The PDK used here is IHP SG13G2 with a modified .lib file: the timing, capacitance and power values were changed, while the .lef, .gds and wire RC files are unchanged. All results below are for the modified .lib, and differ from what the original PDK gives.

==> src/rtl/multiply_add_if.sv <==
// Operand/result bundle for the shift-add multiply-accumulate unit.
// The master issues start with its operands; the slave returns done, overflow and product.
interface multiply_add_if #(
    parameter int SIZE = 32
);
    logic            start;
    logic [SIZE-1:0] multiplicand;
    logic [SIZE-1:0] multiplier;
    logic [SIZE-1:0] addend;
    logic            done;
    logic            overflow;
    logic [SIZE-1:0] product;

    modport master (
        output start, multiplicand, multiplier, addend,
        input  done, overflow, product
    );

    modport slave (
        input  start, multiplicand, multiplier, addend,
        output done, overflow, product
    );
endinterface

==> src/rtl/multiply_add.sv <==
// Sequential shift-add multiply-accumulate: product = multiplicand * multiplier + addend.
// One result every SIZE+2 cycles; a double-width accumulator keeps the full result exact.
//
// state | meaning
// IDLE  | waiting for start; operands are loaded on the accepting edge
// RUN   | one shift-add step per cycle, SIZE steps counted down to zero
// DONE  | result registered into product/overflow with a one-cycle done pulse
module multiply_add #(
    parameter int SIZE = 32
) (
    input  logic          clk,
    input  logic          reset,
    multiply_add_if.slave bus
);
    localparam int CNT_W = $clog2(SIZE + 1);

    typedef enum logic [1:0] {
        IDLE = 2'd0,
        RUN  = 2'd1,
        DONE = 2'd2
    } state_t;

    state_t              state_q,    state_d;
    logic [2*SIZE-1:0]   acc_q,      acc_d;
    logic [2*SIZE-1:0]   mcand_q,    mcand_d;
    logic [SIZE-1:0]     mplier_q,   mplier_d;
    logic [CNT_W-1:0]    cnt_q,      cnt_d;
    logic                done_q,     done_d;
    logic                overflow_q, overflow_d;
    logic [SIZE-1:0]     product_q,  product_d;

    logic                last_step;

    // The step that consumes the final multiplier bit is the one seen with cnt == 1.
    assign last_step = (cnt_q == CNT_W'(1));

    always_ff @(posedge clk) begin
        if (reset) begin
            state_q    <= IDLE;
            acc_q      <= '0;
            mcand_q    <= '0;
            mplier_q   <= '0;
            cnt_q      <= '0;
            done_q     <= 1'b0;
            overflow_q <= 1'b0;
            product_q  <= '0;
        end else begin
            state_q    <= state_d;
            acc_q      <= acc_d;
            mcand_q    <= mcand_d;
            mplier_q   <= mplier_d;
            cnt_q      <= cnt_d;
            done_q     <= done_d;
            overflow_q <= overflow_d;
            product_q  <= product_d;
        end
    end

    always_comb begin
        state_d    = state_q;
        acc_d      = acc_q;
        mcand_d    = mcand_q;
        mplier_d   = mplier_q;
        cnt_d      = cnt_q;
        done_d     = 1'b0;
        overflow_d = overflow_q;
        product_d  = product_q;

        unique case (state_q)
            IDLE: begin
                if (bus.start) begin
                    acc_d    = {{SIZE{1'b0}}, bus.addend};
                    mcand_d  = {{SIZE{1'b0}}, bus.multiplicand};
                    mplier_d = bus.multiplier;
                    cnt_d    = CNT_W'(SIZE);
                    state_d  = RUN;
                end
            end

            RUN: begin
                if (mplier_q[0]) begin
                    acc_d = acc_q + mcand_q;
                end
                mcand_d  = mcand_q << 1;
                mplier_d = mplier_q >> 1;
                cnt_d    = cnt_q - CNT_W'(1);
                if (last_step) begin
                    state_d = DONE;
                end
            end

            DONE: begin
                product_d  = acc_q[SIZE-1:0];
                overflow_d = |acc_q[2*SIZE-1:SIZE];
                done_d     = 1'b1;
                state_d    = IDLE;
            end

            default: begin
                state_d = IDLE;
            end
        endcase
    end

    assign bus.done     = done_q;
    assign bus.overflow = overflow_q;
    assign bus.product  = product_q;
endmodule

==> src/flat_wrapper.sv <==
// flat-port wrapper written by rule: the top's interface ports become plain ports
module multiply_add_flat 
#(
    parameter int SIZE = 32
)
  (clk, reset, bus_start, bus_multiplicand, bus_multiplier, bus_addend, bus_done, bus_overflow, bus_product);
  multiply_add_if #(.SIZE(SIZE)) bus_i ();
  input  logic clk;
  input  logic reset;
  input wire logic [$bits(bus_i.start)-1:0] bus_start;
  input wire logic [$bits(bus_i.multiplicand)-1:0] bus_multiplicand;
  input wire logic [$bits(bus_i.multiplier)-1:0] bus_multiplier;
  input wire logic [$bits(bus_i.addend)-1:0] bus_addend;
  output wire logic [$bits(bus_i.done)-1:0] bus_done;
  output wire logic [$bits(bus_i.overflow)-1:0] bus_overflow;
  output wire logic [$bits(bus_i.product)-1:0] bus_product;
  assign bus_i.start = bus_start;
  assign bus_i.multiplicand = bus_multiplicand;
  assign bus_i.multiplier = bus_multiplier;
  assign bus_i.addend = bus_addend;
  assign bus_done = bus_i.done;
  assign bus_overflow = bus_i.overflow;
  assign bus_product = bus_i.product;
  multiply_add #(.SIZE(SIZE)) u_core (.clk(clk), .reset(reset), .bus(bus_i));
endmodule
==> config.mk <==
export PLATFORM = ihp-sg13g2
export DESIGN_NAME = multiply_add_flat
export DESIGN_NICKNAME = d
export VERILOG_FILES = /design/src/rtl/multiply_add_if.sv /design/src/rtl/multiply_add.sv /design/src/flat_wrapper.sv
export SDC_FILE = /design/constraint.sdc
export NUM_CORES = 1
export LEC_CHECK = 0
export BUFFER_PORTS_ARGS = -buffer_cell sg13g2_buf_4
export CORE_MARGIN = 30
export CORE_UTILIZATION = 24
export DETAILED_ROUTE_END_ITERATION = 8
export GPL_TIMING_DRIVEN = 0
export LIB_FILES = /design/modified/sg13g2_stdcell_typ_1p20V_25C.lib
export PLACE_DENSITY = 0.51
export SYNTH_ARGS = -nofsm -noshare
export SYNTH_HDL_FRONTEND = slang
export SYNTH_SLANG_ARGS = --single-unit
==> constraint.sdc <==
create_clock -name clk -period 4 [get_ports clk]
set_input_delay 0.4 -clock clk [delete_from_list [all_inputs] [get_ports clk]]
set_output_delay 0.4 -clock clk [all_outputs]
set_load 0.01 [all_outputs]
==> ihp-sg13g2_excerpts/config.mk <==
# Excerpt of ihp-sg13g2/config.mk
# The design's config.mk overrides what is set with ?=.
export DONT_USE_CELLS += \
sg13g2_lgcp_1 \
sg13g2_sighold \
sg13g2_slgcp_1 \
sg13g2_dfrbp_2
export CORE_MARGIN ?= 17.5
export PLACE_DENSITY ?= 0.65
export MIN_ROUTING_LAYER    ?= Metal2
export MAX_ROUTING_LAYER    ?= Metal5
==> ihp-sg13g2_excerpts/tech.lef <==
# Excerpt of ihp-sg13g2/lef/sg13g2_tech.lef
LAYER Metal1
  TYPE ROUTING ;
  DIRECTION HORIZONTAL ;
  PITCH 0.42 ;
  WIDTH 0.16 ;
END Metal1
LAYER Metal2
  TYPE ROUTING ;
  DIRECTION VERTICAL ;
  PITCH 0.48 ;
  WIDTH 0.20 ;
END Metal2
LAYER Metal3
  TYPE ROUTING ;
  DIRECTION HORIZONTAL ;
  PITCH 0.42 ;
  WIDTH 0.20 ;
END Metal3
LAYER Metal4
  TYPE ROUTING ;
  DIRECTION VERTICAL ;
  PITCH 0.48 ;
  WIDTH 0.20 ;
END Metal4
LAYER Metal5
  TYPE ROUTING ;
  DIRECTION HORIZONTAL ;
  PITCH 0.42 ;
  WIDTH 0.20 ;
END Metal5
# Excerpt of ihp-sg13g2/lef/sg13g2_stdcell.lef
SITE CoreSite
  CLASS CORE ;
  SIZE 0.48 BY 3.78 ;
END CoreSite
==> ihp-sg13g2_excerpts/setRC.tcl <==
# Excerpt of ihp-sg13g2/setRC.tcl
# kohm/um and pF/um, for estimates until the routed wires are extracted.
set_layer_rc -layer Metal2 -resistance 2.53519E-03 -capacitance 1.69121E-04
set_layer_rc -layer Metal3 -resistance 1.54329E-03 -capacitance 1.82832E-04
set_layer_rc -layer Metal4 -resistance 6.31424E-04 -capacitance 1.66454E-04
set_layer_rc -layer Metal5 -resistance 6.84051E-04 -capacitance 8.57431E-05
set_wire_rc -signal -resistance 2.07259E-03 -capacitance 1.73072E-04
set_wire_rc -clock -resistance 2.48603E-03 -capacitance 1.44812E-04
==> ihp-sg13g2_excerpts/modified/cells.lib <==
/* modified .lib: these are not the original PDK's values */
/* An excerpt, not the whole library; the values are the modified ones that the flow read. Cells:
   for some kinds of gate, the type with the most instances after synthesis (run 1). It also covers
   part of the worst setup path after layout (run 1). Delay tables are given for some arcs of that
   path, cut to the rows and columns near its slews and loads. Where several tables fit an arc's
   edges, the slowest sets its delay; tables that set no delay on this path are left out. Further
   tables are examples, with their first few index points only. Other cells, attributes and tables
   are omitted. */
/* /design/modified/sg13g2_stdcell_typ_1p20V_25C.lib (modified) */
library (sg13g2_stdcell_typ_1p20V_25C) {
  delay_model : table_lookup;
  capacitive_load_unit (1,pf);
  leakage_power_unit : "1pW";
  time_unit : "1ns";
  voltage_unit : "1V";
  input_threshold_pct_fall : 50;
  input_threshold_pct_rise : 50;
  nom_voltage : 1.2;
  output_threshold_pct_fall : 50;
  output_threshold_pct_rise : 50;
  slew_lower_threshold_pct_fall : 20;
  slew_lower_threshold_pct_rise : 20;
  slew_upper_threshold_pct_fall : 80;
  slew_upper_threshold_pct_rise : 80;
  power_lut_template (POWER_7x7ds1) {
    variable_1 : input_transition_time;
    variable_2 : total_output_net_capacitance;
  }
  lu_table_template (TIMING_DELAY_7x7ds1) {
    variable_1 : input_net_transition;
    variable_2 : total_output_net_capacitance;
  }
  power_lut_template (passive_POWER_7x1ds1) {
    variable_1 : input_transition_time;
  }
  cell (sg13g2_a21oi_2) {
    area : 14.5152;
    pin (Y) {
      direction : "output";
      function : "!((A1*A2)+B1)";
      max_capacitance : 0.6;
      timing () {
        related_pin : "B1";
        timing_sense : negative_unate;
        timing_type : combinational;
        when : "(A1 * !A2)";
        cell_fall (TIMING_DELAY_7x7ds1) {
          index_1 ("0.0186, 0.0966, 0.174");
          index_2 ("0.001, 0.0468");
          values ( \
            "0.0170345, 0.0628233", \
            "0.033543, 0.10199", \
            "0.0423248, 0.131225" \
          );
        }
      }
    }
    pin (A1) {
      direction : "input";
      capacitance : 0.0059293;
      rise_capacitance : 0.00587327;
      fall_capacitance : 0.00598532;
    }
    pin (A2) {
      direction : "input";
      capacitance : 0.00620189;
      rise_capacitance : 0.00629479;
      fall_capacitance : 0.00610898;
    }
    pin (B1) {
      direction : "input";
      capacitance : 0.00575291;
      rise_capacitance : 0.00589728;
      fall_capacitance : 0.00560853;
    }
  }
  cell (sg13g2_a22oi_1) {
    area : 10.8486;
    cell_leakage_power : 313.835;
    pin (Y) {
      direction : "output";
      function : "!((A1*A2)+(B1*B2))";
      max_capacitance : 0.3;
      internal_power () {
        related_pin : "B2";
        rise_power (POWER_7x7ds1) {
          index_1 ("0.0186, 0.0966");
          index_2 ("0.001, 0.0234, 0.039");
          values ( \
            "0.00205639, 0.00225057, 0.00224119", \
            "0.00184595, 0.00207088, 0.00211889" \
          );
        }
      }
    }
    pin (A1) {
      direction : "input";
      capacitance : 0.00316568;
      rise_capacitance : 0.00314218;
      fall_capacitance : 0.00318918;
    }
    pin (A2) {
      direction : "input";
      capacitance : 0.0031576;
      rise_capacitance : 0.00321;
      fall_capacitance : 0.00310522;
    }
    pin (B1) {
      direction : "input";
      capacitance : 0.00309863;
      rise_capacitance : 0.00323855;
      fall_capacitance : 0.00295871;
    }
    pin (B2) {
      direction : "input";
      capacitance : 0.0030757;
      rise_capacitance : 0.00314037;
      fall_capacitance : 0.00301104;
    }
  }
  cell (sg13g2_and2_1) {
    area : 9.072;
    cell_leakage_power : 368.795;
    pin (X) {
      direction : "output";
      function : "(A*B)";
      max_capacitance : 0.3;
      timing () {
        related_pin : "A";
        timing_sense : positive_unate;
        timing_type : combinational;
        cell_rise (TIMING_DELAY_7x7ds1) {
          index_1 ("0.0186, 0.0966, 0.174");
          index_2 ("0.001, 0.0234, 0.039");
          values ( \
            "0.0623196, 0.126977, 0.168058", \
            "0.092578, 0.15815, 0.19916", \
            "0.112434, 0.178783, 0.220005" \
          );
        }
      }
    }
    pin (A) {
      direction : "input";
      capacitance : 0.00315277;
      rise_capacitance : 0.00315502;
      fall_capacitance : 0.00315052;
    }
    pin (B) {
      direction : "input";
      capacitance : 0.00314479;
      rise_capacitance : 0.00321098;
      fall_capacitance : 0.0030786;
    }
  }
  cell (sg13g2_buf_1) {
    area : 7.2576;
    cell_leakage_power : 252.626;
    pin (X) {
      direction : "output";
      function : "A";
      max_capacitance : 0.3;
    }
    pin (A) {
      direction : "input";
      capacitance : 0.00278397;
      rise_capacitance : 0.00282006;
      fall_capacitance : 0.00274788;
    }
  }
  cell (sg13g2_buf_4) {
    area : 14.5152;
    pin (X) {
      direction : "output";
      function : "A";
      max_capacitance : 1.2;
      timing () {
        related_pin : "A";
        timing_sense : positive_unate;
        timing_type : combinational;
        cell_fall (TIMING_DELAY_7x7ds1) {
          index_1 ("0.0186, 0.0966, 0.174, 0.3294");
          index_2 ("0.001, 0.0936");
          values ( \
            "0.0680646, 0.138044", \
            "0.108831, 0.17991", \
            "0.135732, 0.209085", \
            "0.174012, 0.252645" \
          );
        }
      }
    }
    pin (A) {
      direction : "input";
      capacitance : 0.00455364;
      rise_capacitance : 0.00474682;
      fall_capacitance : 0.00436049;
    }
  }
  cell (sg13g2_dfrbpq_1) {
    area : 48.9888;
    cell_leakage_power : 668.776;
    pin (Q) {
      direction : "output";
      function : "IQ";
      max_capacitance : 0.3;
      timing () {
        related_pin : "CLK";
        timing_sense : non_unate;
        timing_type : rising_edge;
        cell_rise (TIMING_DELAY_7x7ds1) {
          index_1 ("0.0186, 0.0966");
          index_2 ("0.001, 0.0234, 0.039");
          values ( \
            "0.12036, 0.170598, 0.203951", \
            "0.14929, 0.199971, 0.233413" \
          );
        }
      }
    }
    pin (CLK) {
      direction : "input";
      capacitance : 0.00329592;
      rise_capacitance : 0.00353353;
      fall_capacitance : 0.00301871;
      internal_power () {
        rise_power (passive_POWER_7x1ds1) {
          index_1 ("0.0186, 0.0966");
          values ( \
            "0.00806416, 0.00778216" \
          );
        }
      }
    }
    pin (D) {
      direction : "input";
      capacitance : 0.00168935;
      rise_capacitance : 0.00167734;
      fall_capacitance : 0.00170137;
    }
    pin (RESET_B) {
      direction : "input";
      capacitance : 0.00605313;
      rise_capacitance : 0.00606494;
      fall_capacitance : 0.00604327;
    }
    ff (IQ,IQN) {
      clear : "RESET_B'";
      clocked_on : "CLK";
      next_state : "D";
    }
  }
  cell (sg13g2_inv_1) {
    area : 5.4432;
    cell_leakage_power : 154.988;
    pin (Y) {
      direction : "output";
      function : "!(A)";
      max_capacitance : 0.3;
      timing () {
        related_pin : "A";
        timing_sense : negative_unate;
        timing_type : combinational;
        cell_rise (TIMING_DELAY_7x7ds1) {
          index_1 ("0.0186, 0.0966");
          index_2 ("0.001, 0.0234, 0.039");
          values ( \
            "0.0123388, 0.0509381, 0.0768822", \
            "0.0239, 0.0764274, 0.103405" \
          );
        }
      }
    }
    pin (A) {
      direction : "input";
      capacitance : 0.00352696;
      rise_capacitance : 0.00359062;
      fall_capacitance : 0.00346332;
    }
  }
  cell (sg13g2_mux2_1) {
    area : 18.144;
    cell_leakage_power : 421.24;
    pin (X) {
      direction : "output";
      function : "(!S*A0)+(S*A1)";
      max_capacitance : 0.3;
      timing () {
        related_pin : "A0";
        timing_sense : positive_unate;
        timing_type : combinational;
        cell_rise (TIMING_DELAY_7x7ds1) {
          index_1 ("0.0186, 0.0966");
          index_2 ("0.001, 0.0234, 0.039");
          values ( \
            "0.0800954, 0.151691, 0.196694", \
            "0.1161, 0.188033, 0.233133" \
          );
        }
      }
    }
    pin (A0) {
      direction : "input";
      capacitance : 0.00367033;
      rise_capacitance : 0.00372637;
      fall_capacitance : 0.00361427;
    }
    pin (A1) {
      direction : "input";
      capacitance : 0.00380769;
      rise_capacitance : 0.00386351;
      fall_capacitance : 0.00375186;
    }
    pin (S) {
      direction : "input";
      capacitance : 0.00666641;
      rise_capacitance : 0.0067275;
      fall_capacitance : 0.00660532;
    }
  }
  cell (sg13g2_nand2_1) {
    area : 7.2576;
    cell_leakage_power : 163.304;
    pin (Y) {
      direction : "output";
      function : "!(A*B)";
      max_capacitance : 0.3;
    }
    pin (A) {
      direction : "input";
      capacitance : 0.00328996;
      rise_capacitance : 0.00333751;
      fall_capacitance : 0.00324241;
    }
    pin (B) {
      direction : "input";
      capacitance : 0.00339506;
      rise_capacitance : 0.00352947;
      fall_capacitance : 0.00326063;
    }
  }
  cell (sg13g2_nand3_1) {
    area : 9.072;
    pin (Y) {
      direction : "output";
      function : "!(A*B*C)";
      max_capacitance : 0.3;
      timing () {
        related_pin : "C";
        timing_sense : negative_unate;
        timing_type : combinational;
        cell_fall (TIMING_DELAY_7x7ds1) {
          index_1 ("0.0966, 0.174, 0.3294");
          index_2 ("0.001, 0.0234");
          values ( \
            "0.0762615, 0.205862", \
            "0.0918979, 0.230168", \
            "0.113389, 0.271795" \
          );
        }
      }
    }
    pin (A) {
      direction : "input";
      capacitance : 0.00328294;
      rise_capacitance : 0.00332394;
      fall_capacitance : 0.00324193;
    }
    pin (B) {
      direction : "input";
      capacitance : 0.00343082;
      rise_capacitance : 0.003551;
      fall_capacitance : 0.00331064;
    }
    pin (C) {
      direction : "input";
      capacitance : 0.00339625;
      rise_capacitance : 0.00353428;
      fall_capacitance : 0.00325822;
    }
  }
  cell (sg13g2_nor2_1) {
    area : 7.2576;
    cell_leakage_power : 118.581;
    pin (Y) {
      direction : "output";
      function : "!(A+B)";
      max_capacitance : 0.3;
    }
    pin (A) {
      direction : "input";
      capacitance : 0.00291905;
      rise_capacitance : 0.00289169;
      fall_capacitance : 0.00294641;
    }
    pin (B) {
      direction : "input";
      capacitance : 0.0028023;
      rise_capacitance : 0.00287306;
      fall_capacitance : 0.00273153;
    }
  }
  cell (sg13g2_nor2b_1) {
    area : 9.072;
    pin (Y) {
      direction : "output";
      function : "!(A+!B_N)";
      max_capacitance : 0.3;
      timing () {
        related_pin : "A";
        timing_sense : negative_unate;
        timing_type : combinational;
        cell_rise (TIMING_DELAY_7x7ds1) {
          index_1 ("0.0186, 0.0966");
          index_2 ("0.001, 0.0234");
          values ( \
            "0.0406203, 0.193301", \
            "0.0669922, 0.233864" \
          );
        }
      }
    }
    pin (A) {
      direction : "input";
      capacitance : 0.00280654;
      rise_capacitance : 0.00287748;
      fall_capacitance : 0.0027356;
    }
    pin (B_N) {
      direction : "input";
      capacitance : 0.00217529;
      rise_capacitance : 0.00220428;
      fall_capacitance : 0.00214631;
    }
  }
  cell (sg13g2_o21ai_1) {
    area : 9.072;
    cell_leakage_power : 372.322;
    pin (Y) {
      direction : "output";
      function : "!((A1+A2)*B1)";
      max_capacitance : 0.3;
      timing () {
        related_pin : "A1";
        timing_sense : negative_unate;
        timing_type : combinational;
        cell_fall (TIMING_DELAY_7x7ds1) {
          index_1 ("0.174, 0.3294, 0.6408");
          index_2 ("0.001, 0.0234");
          values ( \
            "0.0970769, 0.222802", \
            "0.120388, 0.274913", \
            "0.148599, 0.354735" \
          );
        }
      }
      internal_power () {
        related_pin : "B1";
        rise_power (POWER_7x7ds1) {
          index_1 ("0.0186, 0.0966, 0.174");
          index_2 ("0.001, 0.0234, 0.039");
          values ( \
            "0.00158805, 0.00206962, 0.00206247", \
            "0.00144423, 0.0018483, 0.00188484", \
            "0.00158327, 0.00171265, 0.00184052" \
          );
        }
      }
    }
    pin (A1) {
      direction : "input";
      capacitance : 0.00300068;
      rise_capacitance : 0.00308312;
      fall_capacitance : 0.00291824;
    }
    pin (A2) {
      direction : "input";
      capacitance : 0.00297313;
      rise_capacitance : 0.00313951;
      fall_capacitance : 0.00280676;
    }
    pin (B1) {
      direction : "input";
      capacitance : 0.00285657;
      rise_capacitance : 0.00293666;
      fall_capacitance : 0.00277648;
    }
  }
  cell (sg13g2_or2_1) {
    area : 9.072;
    cell_leakage_power : 234.386;
    pin (X) {
      direction : "output";
      function : "(A+B)";
      max_capacitance : 0.3;
      timing () {
        related_pin : "B";
        timing_sense : positive_unate;
        timing_type : combinational;
        cell_fall (TIMING_DELAY_7x7ds1) {
          index_1 ("0.0966, 0.174");
          index_2 ("0.001, 0.0234");
          values ( \
            "0.0920221, 0.143224", \
            "0.109703, 0.162087" \
          );
        }
      }
    }
    pin (A) {
      direction : "input";
      capacitance : 0.00239469;
      rise_capacitance : 0.00238552;
      fall_capacitance : 0.00240384;
    }
    pin (B) {
      direction : "input";
      capacitance : 0.00222821;
      rise_capacitance : 0.00227849;
      fall_capacitance : 0.00217791;
    }
  }
  cell (sg13g2_tiehi) {
    area : 7.2576;
    cell_leakage_power : 100.454;
    pin (L_HI) {
      direction : "output";
      function : "1";
    }
  }
  cell (sg13g2_xor2_1) {
    area : 14.5152;
    cell_leakage_power : 332.671;
    pin (X) {
      direction : "output";
      function : "(A^B)";
      max_capacitance : 0.3;
      timing () {
        related_pin : "B";
        timing_sense : positive_unate;
        timing_type : combinational;
        when : "!A";
        cell_rise (TIMING_DELAY_7x7ds1) {
          index_1 ("0.174, 0.3294");
          index_2 ("0.001, 0.0234");
          values ( \
            "0.144039, 0.291771", \
            "0.179562, 0.327656" \
          );
        }
      }
    }
    pin (A) {
      direction : "input";
      capacitance : 0.00517074;
      rise_capacitance : 0.00523229;
      fall_capacitance : 0.00510919;
    }
    pin (B) {
      direction : "input";
      capacitance : 0.00462205;
      rise_capacitance : 0.00469509;
      fall_capacitance : 0.00454901;
    }
  }
}
The following results are with the modified .lib, not the original.
Word-level counts from Yosys, hierarchy flattened
Index checks and enable logic that the tools add are counted.
Widths: inputs -> output; s select.
Storage, ports and cells
  output and inout bits: 34
  word-level logic and storage cells: 35
  register bits: 202
  input bits: 99
Operators by class
  multiplexer cells: 13
  add/sub/neg operators: 2
  eq/ne operators: 6
  reduce and logical (&&, ||, !) cells: 6
Operator list (count)
  $pmux 64 s2: 2
  $mux 64: 3
  $add 64x64->64: 1
  $pmux 32 s2: 1
  $mux 32: 1
  $reduce_or 32->1: 1
  $pmux 6 s2: 1
  $eq 6x1->1 const B: 1
  $mux 6: 1
  $sub 6x1->6 const B: 1
  $mux 2: 2
  $ne 2x1->1 const B: 2
  $pmux 2 s2: 1
  $reduce_and 2->1: 2
  $reduce_and 3->1: 1
  $eq 2x1->1 const B: 1
  $eq 2x2->1 const B: 1
  $logic_not 2->1: 1
  $ne 2x2->1 const B: 1
  $reduce_bool 2->1: 1
  $mux 1: 1

Logic depth before layout (Yosys ltp)
Gate-level depths: netlist (run 1).
  depth after elaboration: 3
  gate-level depth with buffers: 17
  depth with buffers taken out: 13

Least setup slack after synthesis (run 1)
Ideal clock, no wire load.
  path kind: reg2reg
  start: register u_core.acc_q[15]
  end: register u_core.acc_q[61]
  library setup time: 0.091 ns
  arrival time: 1.898 ns
  required time: 3.909 ns
  setup slack: 2.011 ns
  stages on the path, launching flop included: 18
  path buffers: 4
  period minus slack after synthesis: 1.989 ns
  path through: dfrbpq_1 > buf_16 > xor2_1 > nand3_1 > or2_1 > buf_4 > nor4_2 > o21ai_1 > buf_4 > a21o_1 > nand3_1 > a221oi_1 > o21ai_1 > a21o_2 > buf_8 > nand4_1 > mux2_1 > nand3_1
Between the ends
  longest elaborated chain between the ends: 3
RTL lines
  start, declared: RTL line multiply_add.sv:24  | logic [2*SIZE-1:0] acc_q, acc_d;
  start signal, assigned: RTL line multiply_add.sv:40  | acc_q <= '0;
  start signal, assigned: RTL line multiply_add.sv:49  | acc_q <= acc_d;
  $add 64x64->64: RTL line multiply_add.sv:82  | acc_d = acc_q + mcand_q;
  $mux 64: RTL line multiply_add.sv:81  | if (mplier_q[0]) begin
  $pmux 64 s2: RTL line multiply_add.sv:69  | unique case (state_q)
No other way between the ends. The select of a mux whose other input is x is not followed.
A chain may end at the register's enable or synchronous reset.

Worst setup path after layout (run 1)
  start: register u_core.mcand_q[10]
  end: register u_core.acc_q[55]
Between the ends
  longest elaborated chain between the ends: 3
RTL lines
  start, declared: RTL line multiply_add.sv:25  | logic [2*SIZE-1:0] mcand_q, mcand_d;
  start signal, assigned: RTL line multiply_add.sv:50  | mcand_q <= mcand_d;
  $add 64x64->64: RTL line multiply_add.sv:82
  $mux 64: RTL line multiply_add.sv:81
  $pmux 64 s2: RTL line multiply_add.sv:69
No other way between the ends. The select of a mux whose other input is x is not followed.

Use of the excerpt's cells after synthesis (run 1)
Cells by type
  dfrbpq_1: count 202, total area 9895.7 µm²
  nand2_1: count 164, total area 1190.2 µm²
  o21ai_1: count 156, total area 1415.2 µm²
  a22oi_1: count 155, total area 1681.5 µm²
  buf_1: count 155, total area 1124.9 µm²
  nor2_1: count 152, total area 1103.2 µm²
  inv_1: count 147, total area 800.2 µm²
  mux2_1: count 60, total area 1088.6 µm²
  xor2_1: count 53, total area 769.3 µm²
  nand3_1: count 42, total area 381.0 µm²
  or2_1: count 39, total area 353.8 µm²
  and2_1: count 31, total area 281.2 µm²
  nor2b_1: count 27, total area 244.9 µm²
  buf_4: count 23, total area 333.8 µm²
  a21oi_2: count 7, total area 101.6 µm²
  tiehi: count 1, total area 7.3 µm²
  types not in the excerpt (22): count 441, total area 4973.3 µm²
  total: count 1855, total area 25745.9 µm²

Cell delays on the worst setup path of the routed design (run 1)
With extracted wires. A load is pins plus wire; the timer also models wire resistance, so a delay can differ from the table's value at that load.
Launch
  path kind: reg2reg
  launch clock arrival: 0.3065 ns
Arcs
  dfrbpq_1: timing arc CLK to Q, transitions rise to rise, wire delay to the input 0.0000 ns, input slew 0.0292 ns, fanout 1, load 0.0051 pF, arc delay 0.1335 ns
  buf_2: timing arc A to X, transitions rise to rise, wire delay to the input 0.0000 ns, input slew 0.0245 ns, fanout 2, load 0.0131 pF, arc delay 0.0844 ns
  buf_1: timing arc A to X, transitions rise to rise, wire delay to the input 0.0001 ns, input slew 0.0407 ns, fanout 8, load 0.0394 pF, arc delay 0.1845 ns
  xor2_1: timing arc B to X, transitions rise to rise, wire delay to the input 0.0009 ns, input slew 0.1806 ns, fanout 1, load 0.0045 pF, arc delay 0.1689 ns
  nand4_1: timing arc D to Y, transitions rise to fall, wire delay to the input 0.0000 ns, input slew 0.0796 ns, fanout 2, load 0.0115 pF, arc delay 0.1724 ns
  or2_1: timing arc B to X, transitions fall to fall, wire delay to the input 0.0002 ns, input slew 0.1454 ns, fanout 1, load 0.0058 pF, arc delay 0.1144 ns
  buf_4: timing arc A to X, transitions fall to fall, wire delay to the input 0.0000 ns, input slew 0.0297 ns, fanout 4, load 0.0210 pF, arc delay 0.0890 ns
  nor2b_1: timing arc A to Y, transitions fall to rise, wire delay to the input 0.0002 ns, input slew 0.0330 ns, fanout 2, load 0.0083 pF, arc delay 0.0962 ns
  nand3_1: timing arc C to Y, transitions rise to fall, wire delay to the input 0.0001 ns, input slew 0.0988 ns, fanout 2, load 0.0198 pF, arc delay 0.1856 ns
  a21o_2: timing arc A1 to X, transitions fall to fall, wire delay to the input 0.0004 ns, input slew 0.1724 ns, fanout 3, load 0.0255 pF, arc delay 0.1789 ns
  a221oi_1: timing arc B1 to Y, transitions fall to rise, wire delay to the input 0.0008 ns, input slew 0.0546 ns, fanout 3, load 0.0300 pF, arc delay 0.3125 ns
  o21ai_1: timing arc A1 to Y, transitions rise to fall, wire delay to the input 0.0013 ns, input slew 0.3614 ns, fanout 1, load 0.0124 pF, arc delay 0.2044 ns
  buf_4: timing arc A to X, transitions fall to fall, wire delay to the input 0.0002 ns, input slew 0.1391 ns, fanout 4, load 0.0155 pF, arc delay 0.1349 ns
  a21oi_1: timing arc A1 to Y, transitions fall to rise, wire delay to the input 0.0001 ns, input slew 0.0336 ns, fanout 2, load 0.0107 pF, arc delay 0.0929 ns
  a21oi_2: timing arc B1 to Y, transitions rise to fall, wire delay to the input 0.0000 ns, input slew 0.0987 ns, fanout 1, load 0.0061 pF, arc delay 0.0414 ns
  xnor2_1: timing arc B to Y, transitions fall to fall, wire delay to the input 0.0001 ns, input slew 0.0377 ns, fanout 2, load 0.0087 pF, arc delay 0.1258 ns
  o21ai_1: timing arc A2 to Y, transitions fall to rise, wire delay to the input 0.0001 ns, input slew 0.0813 ns, fanout 1, load 0.0036 pF, arc delay 0.1094 ns
  nor2b_2: timing arc B_N to Y, transitions rise to rise, wire delay to the input 0.0000 ns, input slew 0.0945 ns, fanout 1, load 0.0029 pF, arc delay 0.1394 ns
End of the path
  arrival time: 2.8796 ns
  required time: 4.2120 ns
  setup slack: 1.3324 ns

The following results are with the modified .lib, not the original.
==> results of run 1 <==
## cells in the mapped netlist, types with 13 or more instances
cell type / n / area [sq um]
and2_1: 31 / 281
or2_1: 39 / 354
nor2b_1: 27 / 245
dfrbpq_1: 202 / 9900
nand4_1: 13 / 142
buf_4: 23 / 334
nand2b_1: 34 / 308
xor2_1: 53 / 769
a21oi_1: 123 / 1120
nor3_1: 46 / 417
mux2_1: 60 / 1090
buf_1: 155 / 1120
a221oi_1: 28 / 406
inv_1: 147 / 800
nand3_1: 42 / 381
nand2_1: 164 / 1190
nor2_1: 152 / 1100
xnor2_1: 44 / 639
buf_2: 46 / 417
o21ai_1: 156 / 1420
a22oi_1: 155 / 1680
a21o_1: 40 / 508
nor4_1: 17 / 185
## flip-flops by register name, indices dropped and copies added (netlist names)
| register | count |
|---|---|
| u_core.state_q | 2 |
| u_core.bus.overflow | 1 |
| u_core.bus.done | 1 |
| u_core.mcand_q | 64 |
| u_core.acc_q | 64 |
| u_core.cnt_q | 6 |
| u_core.bus.product | 32 |
| u_core.mplier_q | 32 |
## critical path, delay by kind of cell (launching register included)
kind | cells | cell delay (ns)
and+or+nand+nor | 5 | 0.71
xor gates and xnor gates | 2 | 0.30
DFF | 1 | 0.13
buffers and inverters | 4 | 0.48
AOI/OAI and AO/OA | 6 | 0.93
## cell families after synthesis
logic type	after synthesis
other	1
buffers and inverters	381
and+or+nand+nor	603
AOI/OAI and AO/OA	511
xor gates and xnor gates	97
DFF	202
muxes	60
## path summary, 6_finish.rpt
kind / endpoint / slack, ns / cells after the start
setup reg to reg: u_core.acc_q[55] / 1.33 / 17
setup / recovery: u_core.acc_q[55] / 1.33 / 17
hold / removal: u_core.bus.product[24] / 0.24 / 2
hold reg to reg: u_core.bus.product[24] / 0.24 / 2
## routing by layer
layer   global-route usage [%]  part of all wire (%)  vias to the layer above
Metal2                    13.7                    48                     6303
Metal1                       -                     -                     7141
Metal3                    11.0                    50                      319
Metal4                  0.0646                   2.5                        4
Metal5                       0                 0.029                        -
## power by group through the flow
stage | logic, mW | clock network (mW) | registers [mW]
2_1_floorplan | 0.365 | 0 | 2.11
3_3_place_gp | 0.535 | 0 | 2.12
3_5_place_dp | 0.570 | 0 | 2.12
4_1_cts | 0.573 | 1.58 | 2.10
5_1_grt | 0.639 | 1.66 | 2.10
6_report | 0.575 | 1.56 | 2.10
## layout make-up
class / count / area [sq um] / area share, %
Clock buffer: 34 / 1540 / 4.92
Sequential cell: 202 / 9900 / 31.6
Timing Repair Buffer: 225 / 2580 / 8.25
Multi-Input combinational cell: 1271 / 12900 / 41.1
Inverter: 147 / 800 / 2.55
Buffer: 234 / 2160 / 6.88
Tie cell: 202 / 1470 / 4.68
==> run_results.csv, run 1 <==
group,metric,value,unit
global_routing,grt_pass1_wl,105000,um
run,max_cap_violations,0,
hold_path,hold_start,"u_core.bus.product[24]",
setup_path,critPathMaxStageDelay,0.31,ns
timing,period_share,66.7,%
clocking,cts.clk_slew.worst_paths,0.03,ns
timing,finalHoldViolCount,0,
routing,wl,71600,um
setup_path,crit_start,"u_core.mcand_q[10]",
global_routing,grt_overflow,0,
cells_and_area,mostFrequentLayoutCells,"buf_1, dfrbpq_1, tiehi, nand2_1, o21ai_1",
setup_path,crit_arrival,2.88,ns
clocking,clock_sinks,202,
routing,viasPerCell,5.95,
power_and_ir_drop,p_int,3.07,mW
floorplan,initial_core_util,24.2,%
cells_and_area,mostFrequentLayoutCell,"buf_1",
setup_path,crit_fanout,8,
placement,place.gp.congestion,0.516,
timing,holdWs,0.240,ns
clocking,numCtsBuffers,31,
clocking,postCtsSetupRepairBufs,0,
timing,finalSetupTns,0,ns
routing,drt-pass1-iter-count,5,
floorplan,die_y,388,um
power_and_ir_drop,power_frac_seq,49.5,%
power_and_ir_drop,swShare,27.3,%
cells_and_area,area_growth,21.7,%
timing,rsz0062_at_grt,"false",
cells_and_area,diodes,0,
clocking,h-tree-depth,2,
routing,dr_wl_metal4,1790,um
timing,worst_pin_slew,0.438,ns
global_routing,antenna_found_initial,1,
timing,maxSlewHeadroom,82.5,%
timing,fin_ws,1.33,ns
routing,metal3WireLength,35500,um
yosys,synth_comb_area_leader,"compound AO/OA/AOI/OAI gates",
power_and_ir_drop,clkPwrFrac,36.9,%
timing,clock.fmax,375,MHz
setup_path,cp-start-kind,"register",
global_routing,grtUsageTotal,6.14,%
setup_path,cp_slowest_cell,"a221oi_1",
clocking,postCtsResizedCells,0,
floorplan,ios,133,
run_status,outcome,"completed",
yosys,synth_cell_types,38,
placement,place_inst,2281,
placement,port_buffers,131,
yosys,synth_area,25800,sq um
power_and_ir_drop,finalPower,4.24,mW
cells_and_area,drive_above_1_share,11.4,%
floorplan,core-area,106000,sq um
timing,slew_viol_final,0,
yosys,ys_seq_area_share,38.4,%
placement,place_ws,1.35,ns
cells_and_area,final_area,31300,sq um
clocking,clock_latency,0.31,ns
timing,drv_fanout,0,
clocking,cts.path.max_buffers,3,
yosys,ys_warn_count,1,
yosys,ys_seq_elements,202,
routing,wl_per_cell,30.9,um
hold_path,hold_path.class,"reg -> reg",
yosys,synth-simple-area-share,19.9,%
routing,drc,0,
power_and_ir_drop,power_leakage,8440,nW
cells_and_area,nets,2413,
floorplan,tap_cells,0,
power_and_ir_drop,power_density,135,nW/um^2
yosys,avgSynthCellArea,13.9,sq um
timing,final-setup-viol-count,0,
clocking,cts_tree,"done",
global_routing,grt_pass1_vias,14064,
yosys,synth_cells,1855,
timing,skew,0.00976,ns
floorplan,fp.dieArea,150000,sq um
yosys,synth_compound_area_share,20.4,%
floorplan,rows,86,
power_and_ir_drop,switchingPower,1.15,mW
routing,drtIter0Drc,579,
clocking,ctsHoldBuffers,0,
yosys,synthMuxAreaShare,4.23,%
setup_path,crit_path_end_kind,"register",
cells_and_area,fin_util,29.5,%
timing,min_period,2.67,ns
placement,dp_hpwl,59300,um
clocking,cts-root-buf,"buf_16",
routing,num_vias,13767,
cells_and_area,nFillCells,7250,
yosys,synthXorXnorAreaFrac,5.47,%
setup_path,path_cells,"buf_2 > buf_1 > xor2_1 > nand4_1 > or2_1 > buf_4 > nor2b_1 > nand3_1 > a21o_2 > a221oi_1 > o21ai_1 > buf_4 > a21oi_1 > a21oi_2 > xnor2_1 > o21ai_1 > nor2b_2",
setup_path,critPathRequiredTime,4.21,ns
global_routing,grt_max_degree,9,
floorplan,chipWidth,388,um
yosys,synth_ff_type,"dfrbpq_1",
cells_and_area,stdcell_count,2315,
power_and_ir_drop,ir_drop,2.39,mV
power_and_ir_drop,power_frac_comb,13.6,%
setup_path,worstReg2RegStart,"u_core.mcand_q[10]",
routing,wl_metal2,34300,um
placement,placed_cell_area,29800,sq um
routing,ant_nets,0,
setup_path,setup.worst_path.class,"reg -> reg",
No activity file was read; power rests on OpenSTA's default activity.
==> run 2, diff against run 1 <==
PLACE_DENSITY = 0.52   (was 0.51)
clock period = 2.35 ns   (was 4 ns; I/O delays follow)
The following results are with the modified .lib, not the original.
==> run_results.csv, run 2 (synthesis results as in run 1) <==
group,metric,value,unit
setup_path,cp-start-kind,"register",
cells_and_area,drive_above_1_share,13.3,%
setup_path,setup.worst_path.class,"reg -> reg",
timing,maxSlewHeadroom,83.7,%
floorplan,die_y,388,um
global_routing,grtUsageTotal,6.15,%
setup_path,crit_buf_inv,10,
routing,drtIter0Drc,615,
cells_and_area,diodes,0,
cells_and_area,final_area,31800,sq um
floorplan,tap_cells,0,
global_routing,grt_max_degree,9,
setup_path,cp_slowest_cell,"nor3_1",
setup_path,crit_path_end_kind,"register",
global_routing,antenna_found_initial,0,
routing,wl_per_cell,30.7,um
floorplan,rows,86,
power_and_ir_drop,power_leakage,8380,nW
cells_and_area,nets,2450,
run,max_cap_violations,0,
power_and_ir_drop,finalPower,7.24,mW
cells_and_area,mostFrequentLayoutCell,"buf_1",
routing,drt-pass1-iter-count,7,
global_routing,grt_pass1_vias,13915,
timing,fin_ws,0.0804,ns
clocking,cts-root-buf,"buf_16",
setup_path,path_cells,"buf_8 > buf_8 > nor2_2 > o21ai_1 > a221oi_1 > o21ai_1 > buf_1 > buf_1 > buf_1 > buf_1 > buf_1 > buf_1 > buf_1 > buf_1 > nor3_1 > a21oi_2 > o21ai_1 > xor2_1 > a21o_1 > a22oi_1 > nor2_1",
setup_path,cp_top_family,"buffers and inverters",
setup_path,critPathMaxStageDelay,0.20,ns
setup_path,critPathRequiredTime,2.56,ns
setup_path,crit_arrival,2.48,ns
routing,viasPerCell,5.92,
clocking,ctsHoldBuffers,0,
timing,clock.fmax,441,MHz
clocking,clock_sinks,202,
cells_and_area,area_growth,23.7,%
timing,rsz0062_at_grt,"true",
power_and_ir_drop,ir_drop,3.86,mV
routing,drc,0,
timing,slew_viol_final,0,
clocking,cts.clk_slew.worst_paths,0.03,ns
clocking,cts_tree,"done",
routing,num_vias,13929,
placement,place.gp.congestion,0.513,
timing,skew,0.0140,ns
clocking,numCtsBuffers,31,
placement,place_ws,-0.327,ns
clocking,h-tree-depth,2,
global_routing,grt_overflow,0,
global_routing,grt_pass1_wl,105000,um
timing,period_share,96.6,%
setup_path,cpMostUsedCell,"buf_1",
floorplan,ios,133,
placement,dp_hpwl,58900,um
routing,wl,72300,um
timing,worst_pin_slew,0.407,ns
cells_and_area,mostFrequentLayoutCells,"buf_1, tiehi, dfrbpq_1, nand2_1, buf_4",
timing,min_period,2.27,ns
routing,ant_nets,0,
clocking,cts.path.max_buffers,3,
clocking,clock_latency,0.32,ns
floorplan,chipWidth,388,um
placement,placed_cell_area,29800,sq um
hold_path,hold_path.class,"in -> reg",
floorplan,fp.dieArea,150000,sq um
run_status,outcome,"completed",
floorplan,core-area,106000,sq um
power_and_ir_drop,power_density,227,nW/um^2
placement,port_buffers,131,
setup_path,crit_fanout,4,
timing,drv_fanout,0,
cells_and_area,fin_util,30.0,%
floorplan,initial_core_util,24.2,%
timing,finalHoldViolCount,0,
cells_and_area,reg_top3,"u_core.acc_q: 64 flops, u_core.mcand_q: 64 flops",
timing,final-setup-viol-count,0,
run 2: where the power goes:
| part | internal (mW) | total, mW | switching (mW) |
|---|---|---|---|
| Sequential | 3.53 | 3.60 | 0.0683 |
| Combinational | 0.342 | 0.968 | 0.625 |
| Clock | 1.37 | 2.67 | 1.30 |
| Total | 5.24 | 7.24 | 1.99 |
run 2: worst reg2reg max path: stages, from the launching register on:
cell and delay [ns]:
dfrbpq_2 0.14, buf_8 0.08, buf_8 0.08, nor2_2 0.05, o21ai_1 0.10, a221oi_1 0.15
o21ai_1 0.14, buf_1 0.11, buf_1 0.08, buf_1 0.07, buf_1 0.07, buf_1 0.08
buf_1 0.07, buf_1 0.07, buf_1 0.08, nor3_1 0.20, a21oi_2 0.07, o21ai_1 0.12
xor2_1 0.16, a21o_1 0.11, a22oi_1 0.05, nor2_1 0.07
run 2: final timing paths:
path	startpoint	endpoint	slack, ns	cells past startpoint
worst max-delay path	u_core.mcand_q[15]	u_core.acc_q[24]	0.08	21
worst min-delay path	bus_addend[2]	u_core.acc_q[2]	0.15	5
worst max register to register	u_core.mcand_q[15]	u_core.acc_q[24]	0.08	21
worst min register to register	u_core.bus.product[25]	u_core.bus.product[25]	0.24	2
run 2: repair_timing:
action / CTS / global route
pin swaps: 20 / 72
endpoints found under the setup margin: 19 / 35
cloned: 0 / 0
setup buffers: 11 / 50
gates resized for setup: 20 / 58
run 2: layout make-up:
cell class | count | area (sq um)
fillers | 7298 | 74400
clock buffers | 34 | 1540
inverters | 147 | 800
plain buffers | 210 | 1880
multi-input cells | 1271 | 13000
flip-flops and latches | 202 | 9910
tie cells | 202 | 1470
repair buffers | 286 | 3200
run 2: per-stage QoR:
stage	instances	setup TNS [ns]	hold WS [ns]
6_report	2352	0	0.154
3_5_place_dp	2281	-2.02	0.236
3_3_place_gp	2187	-0.716	0.236
5_1_grt	2352	-0.688	0.0991
4_1_cts	2326	-0.0145	0.100
2_1_floorplan	2056	0	0.228
run 2: metal layers:
metal,routed length (um),track usage [%],up-vias,part of all wire [%]
Metal1,-,-,7209,-
Metal5,0,0,-,0
Metal4,1930,0.0309,0,2.7
Metal2,35100,13.9,6394,49
Metal3,35200,10.9,326,49
==> run 3, diff against run 2 <==
PLACE_DENSITY = 0.51   (was 0.52)
clock period = 2.13 ns   (was 2.35 ns; I/O delays follow)
The following results are with the modified .lib, not the original.
==> run_results.csv, run 3 (synthesis results as in run 1) <==
group,metric,value,unit
routing,metal3WireLength,36000,um
timing,min_period,2.28,ns
timing,slew_viol_final,0,
global_routing,grt_overflow,0,
routing,wl,74200,um
timing,maxSlewHeadroom,83.0,%
cells_and_area,mostFrequentLayoutCell,"buf_1",
timing,final-setup-viol-count,19,
timing,worst_pin_slew,0.427,ns
cells_and_area,reg_top3,"u_core.acc_q: 64 flops, u_core.mcand_q: 64 flops",
run_status,outcome,"finished, violations left",
clocking,cts.path.max_buffers,3,
floorplan,core-area,106000,sq um
clocking,numCtsBuffers,31,
cells_and_area,area_growth,26.3,%
power_and_ir_drop,power_density,246,nW/um^2
power_and_ir_drop,ir_drop,6.33,mV
cells_and_area,multiInputGateArea,13200,sq um
cells_and_area,regArea,9940,sq um
setup_path,crit_arrival,2.50,ns
routing,wl_per_cell,30.8,um
hold_path,hold_start,"bus_addend[2]",
floorplan,rows,86,
setup_path,crit_fanout,5,
global_routing,antenna_found_initial,1,
placement,place.gp.congestion,0.516,
timing,period_share,107,%
setup_path,critPathRequiredTime,2.35,ns
global_routing,grt_pass1_wl,108000,um
cells_and_area,nFillCells,7196,
global_routing,grt_max_degree,9,
placement,place_ws,-0.516,ns
cells_and_area,nets,2508,
routing,drtIter0Drc,674,
routing,drc,0,
floorplan,fp.dieArea,150000,sq um
clocking,cts-root-buf,"buf_16",
timing,finalHoldViolCount,0,
routing,drt-pass1-iter-count,5,
timing,fin_ws,-0.149,ns
setup_path,crit_start,"u_core.acc_q[1]",
run_status,violations,"negative setup slack",
floorplan,chipWidth,388,um
clocking,h-tree-depth,2,
setup_path,worstReg2RegStart,"u_core.acc_q[1]",
setup_path,cp-start-kind,"register",
cells_and_area,mostFrequentLayoutCells,"buf_1, tiehi, dfrbpq_1, nand2_1, o21ai_1",
floorplan,tap_cells,0,
routing,wl_metal2,35700,um
routing,num_vias,14373,
placement,port_buffers,131,
timing,clock.fmax,439,MHz
cells_and_area,final_area,32500,sq um
clocking,cts.clk_slew.worst_paths,0.03,ns
routing,top_layer_used,"Metal5",
cells_and_area,drive_above_1_share,15.3,%
timing,rsz0062_at_grt,"true",
power_and_ir_drop,power_leakage,8340,nW
routing,ant_nets,0,
floorplan,die_y,388,um
clocking,clock_sinks,202,
setup_path,setup.worst_path.class,"reg -> reg",
hold_path,hold_path.class,"in -> reg",
setup_path,crit_path_end_kind,"register",
timing,skew,0.0113,ns
global_routing,grtUsageTotal,6.30,%
routing,dr_wl_metal4,2480,um
floorplan,ios,133,
clocking,cts_tree,"done",
placement,placed_cell_area,29800,sq um
placement,dp_hpwl,59300,um
clocking,clock_latency,0.31,ns
timing,drv_fanout,0,
routing,viasPerCell,5.96,
floorplan,initial_core_util,24.2,%
cells_and_area,diodes,0,
run,max_cap_violations,0,
global_routing,grt_pass1_vias,14382,
## run 3: where the power goes
| group | total (mW) | internal, mW | switching, mW |
|---|---|---|---|
| registers | 4.01 | 3.90 | 0.116 |
| clock network | 2.93 | 1.51 | 1.42 |
| logic | 1.05 | 0.378 | 0.667 |
## run 3: stage by stage
| step | total power, mW | std cells | hold WS, ns | setup TNS (ns) | util, % |
|---|---|---|---|---|---|
| 5_1_grt | 8.31 | 2410 | 0.106 | -5.97 | 30.6 |
| 3_3_place_gp | 4.98 | 2187 | 0.236 | -2.80 | 27.4 |
| 4_1_cts | 8.00 | 2390 | 0.0992 | -0.704 | 30.2 |
| 3_5_place_dp | 5.05 | 2281 | 0.237 | -10.28 | 28.0 |
| 6_report | 7.99 | 2410 | 0.141 | -1.20 | 30.6 |
| 2_1_floorplan | 4.65 | 2056 | 0.228 | 0 | - |
## run 3: layout make-up
class                   instances  area share (%)
clock buffers                  34            4.74
inverters                     147            2.46
flip-flops and latches        202            30.6
repair buffers                384            12.5
multi-input cells            1271            40.7
plain buffers                 170            4.52
tie cells                     202            4.51
## run 3: path summary, 6_finish.rpt
check	cells after the start	slack (ns)	endpoint
setup reg to reg	17	-0.15	u_core.acc_q[51]
hold / removal	5	0.14	u_core.acc_q[2]
setup / recovery	17	-0.15	u_core.acc_q[51]
hold reg to reg	2	0.24	u_core.bus.product[24]
## run 3: per-layer routing
layer | track usage [%] | vias to the layer above
Metal3 | 11.1 | 438
Metal4 | 0.115 | 6
Metal5 | 0 | -
Metal2 | 14.3 | 6606
Metal1 | - | 7323
## run 3: worst max-delay path: stages, from the launching register on
cell	delay, ns
dfrbpq_2	0.16
a22oi_1	0.07
o21ai_1	0.15
buf_2	0.14
a21oi_2	0.07
o21ai_1	0.10
buf_2	0.13
nand3_1	0.15
a21o_2	0.17
a221oi_1	0.13
buf_2	0.16
buf_1	0.09
o21ai_1	0.11
a21oi_1	0.12
o21ai_1	0.10
xor2_1	0.14
a21o_1	0.12
a21o_1	0.09
## run 3: repair_timing
item,4_1_cts,5_1_grt
setup buffers,121,70
pin swaps,101,114
setup endpoints to repair,80,115
resized for setup,82,91
hold buffers,0,0
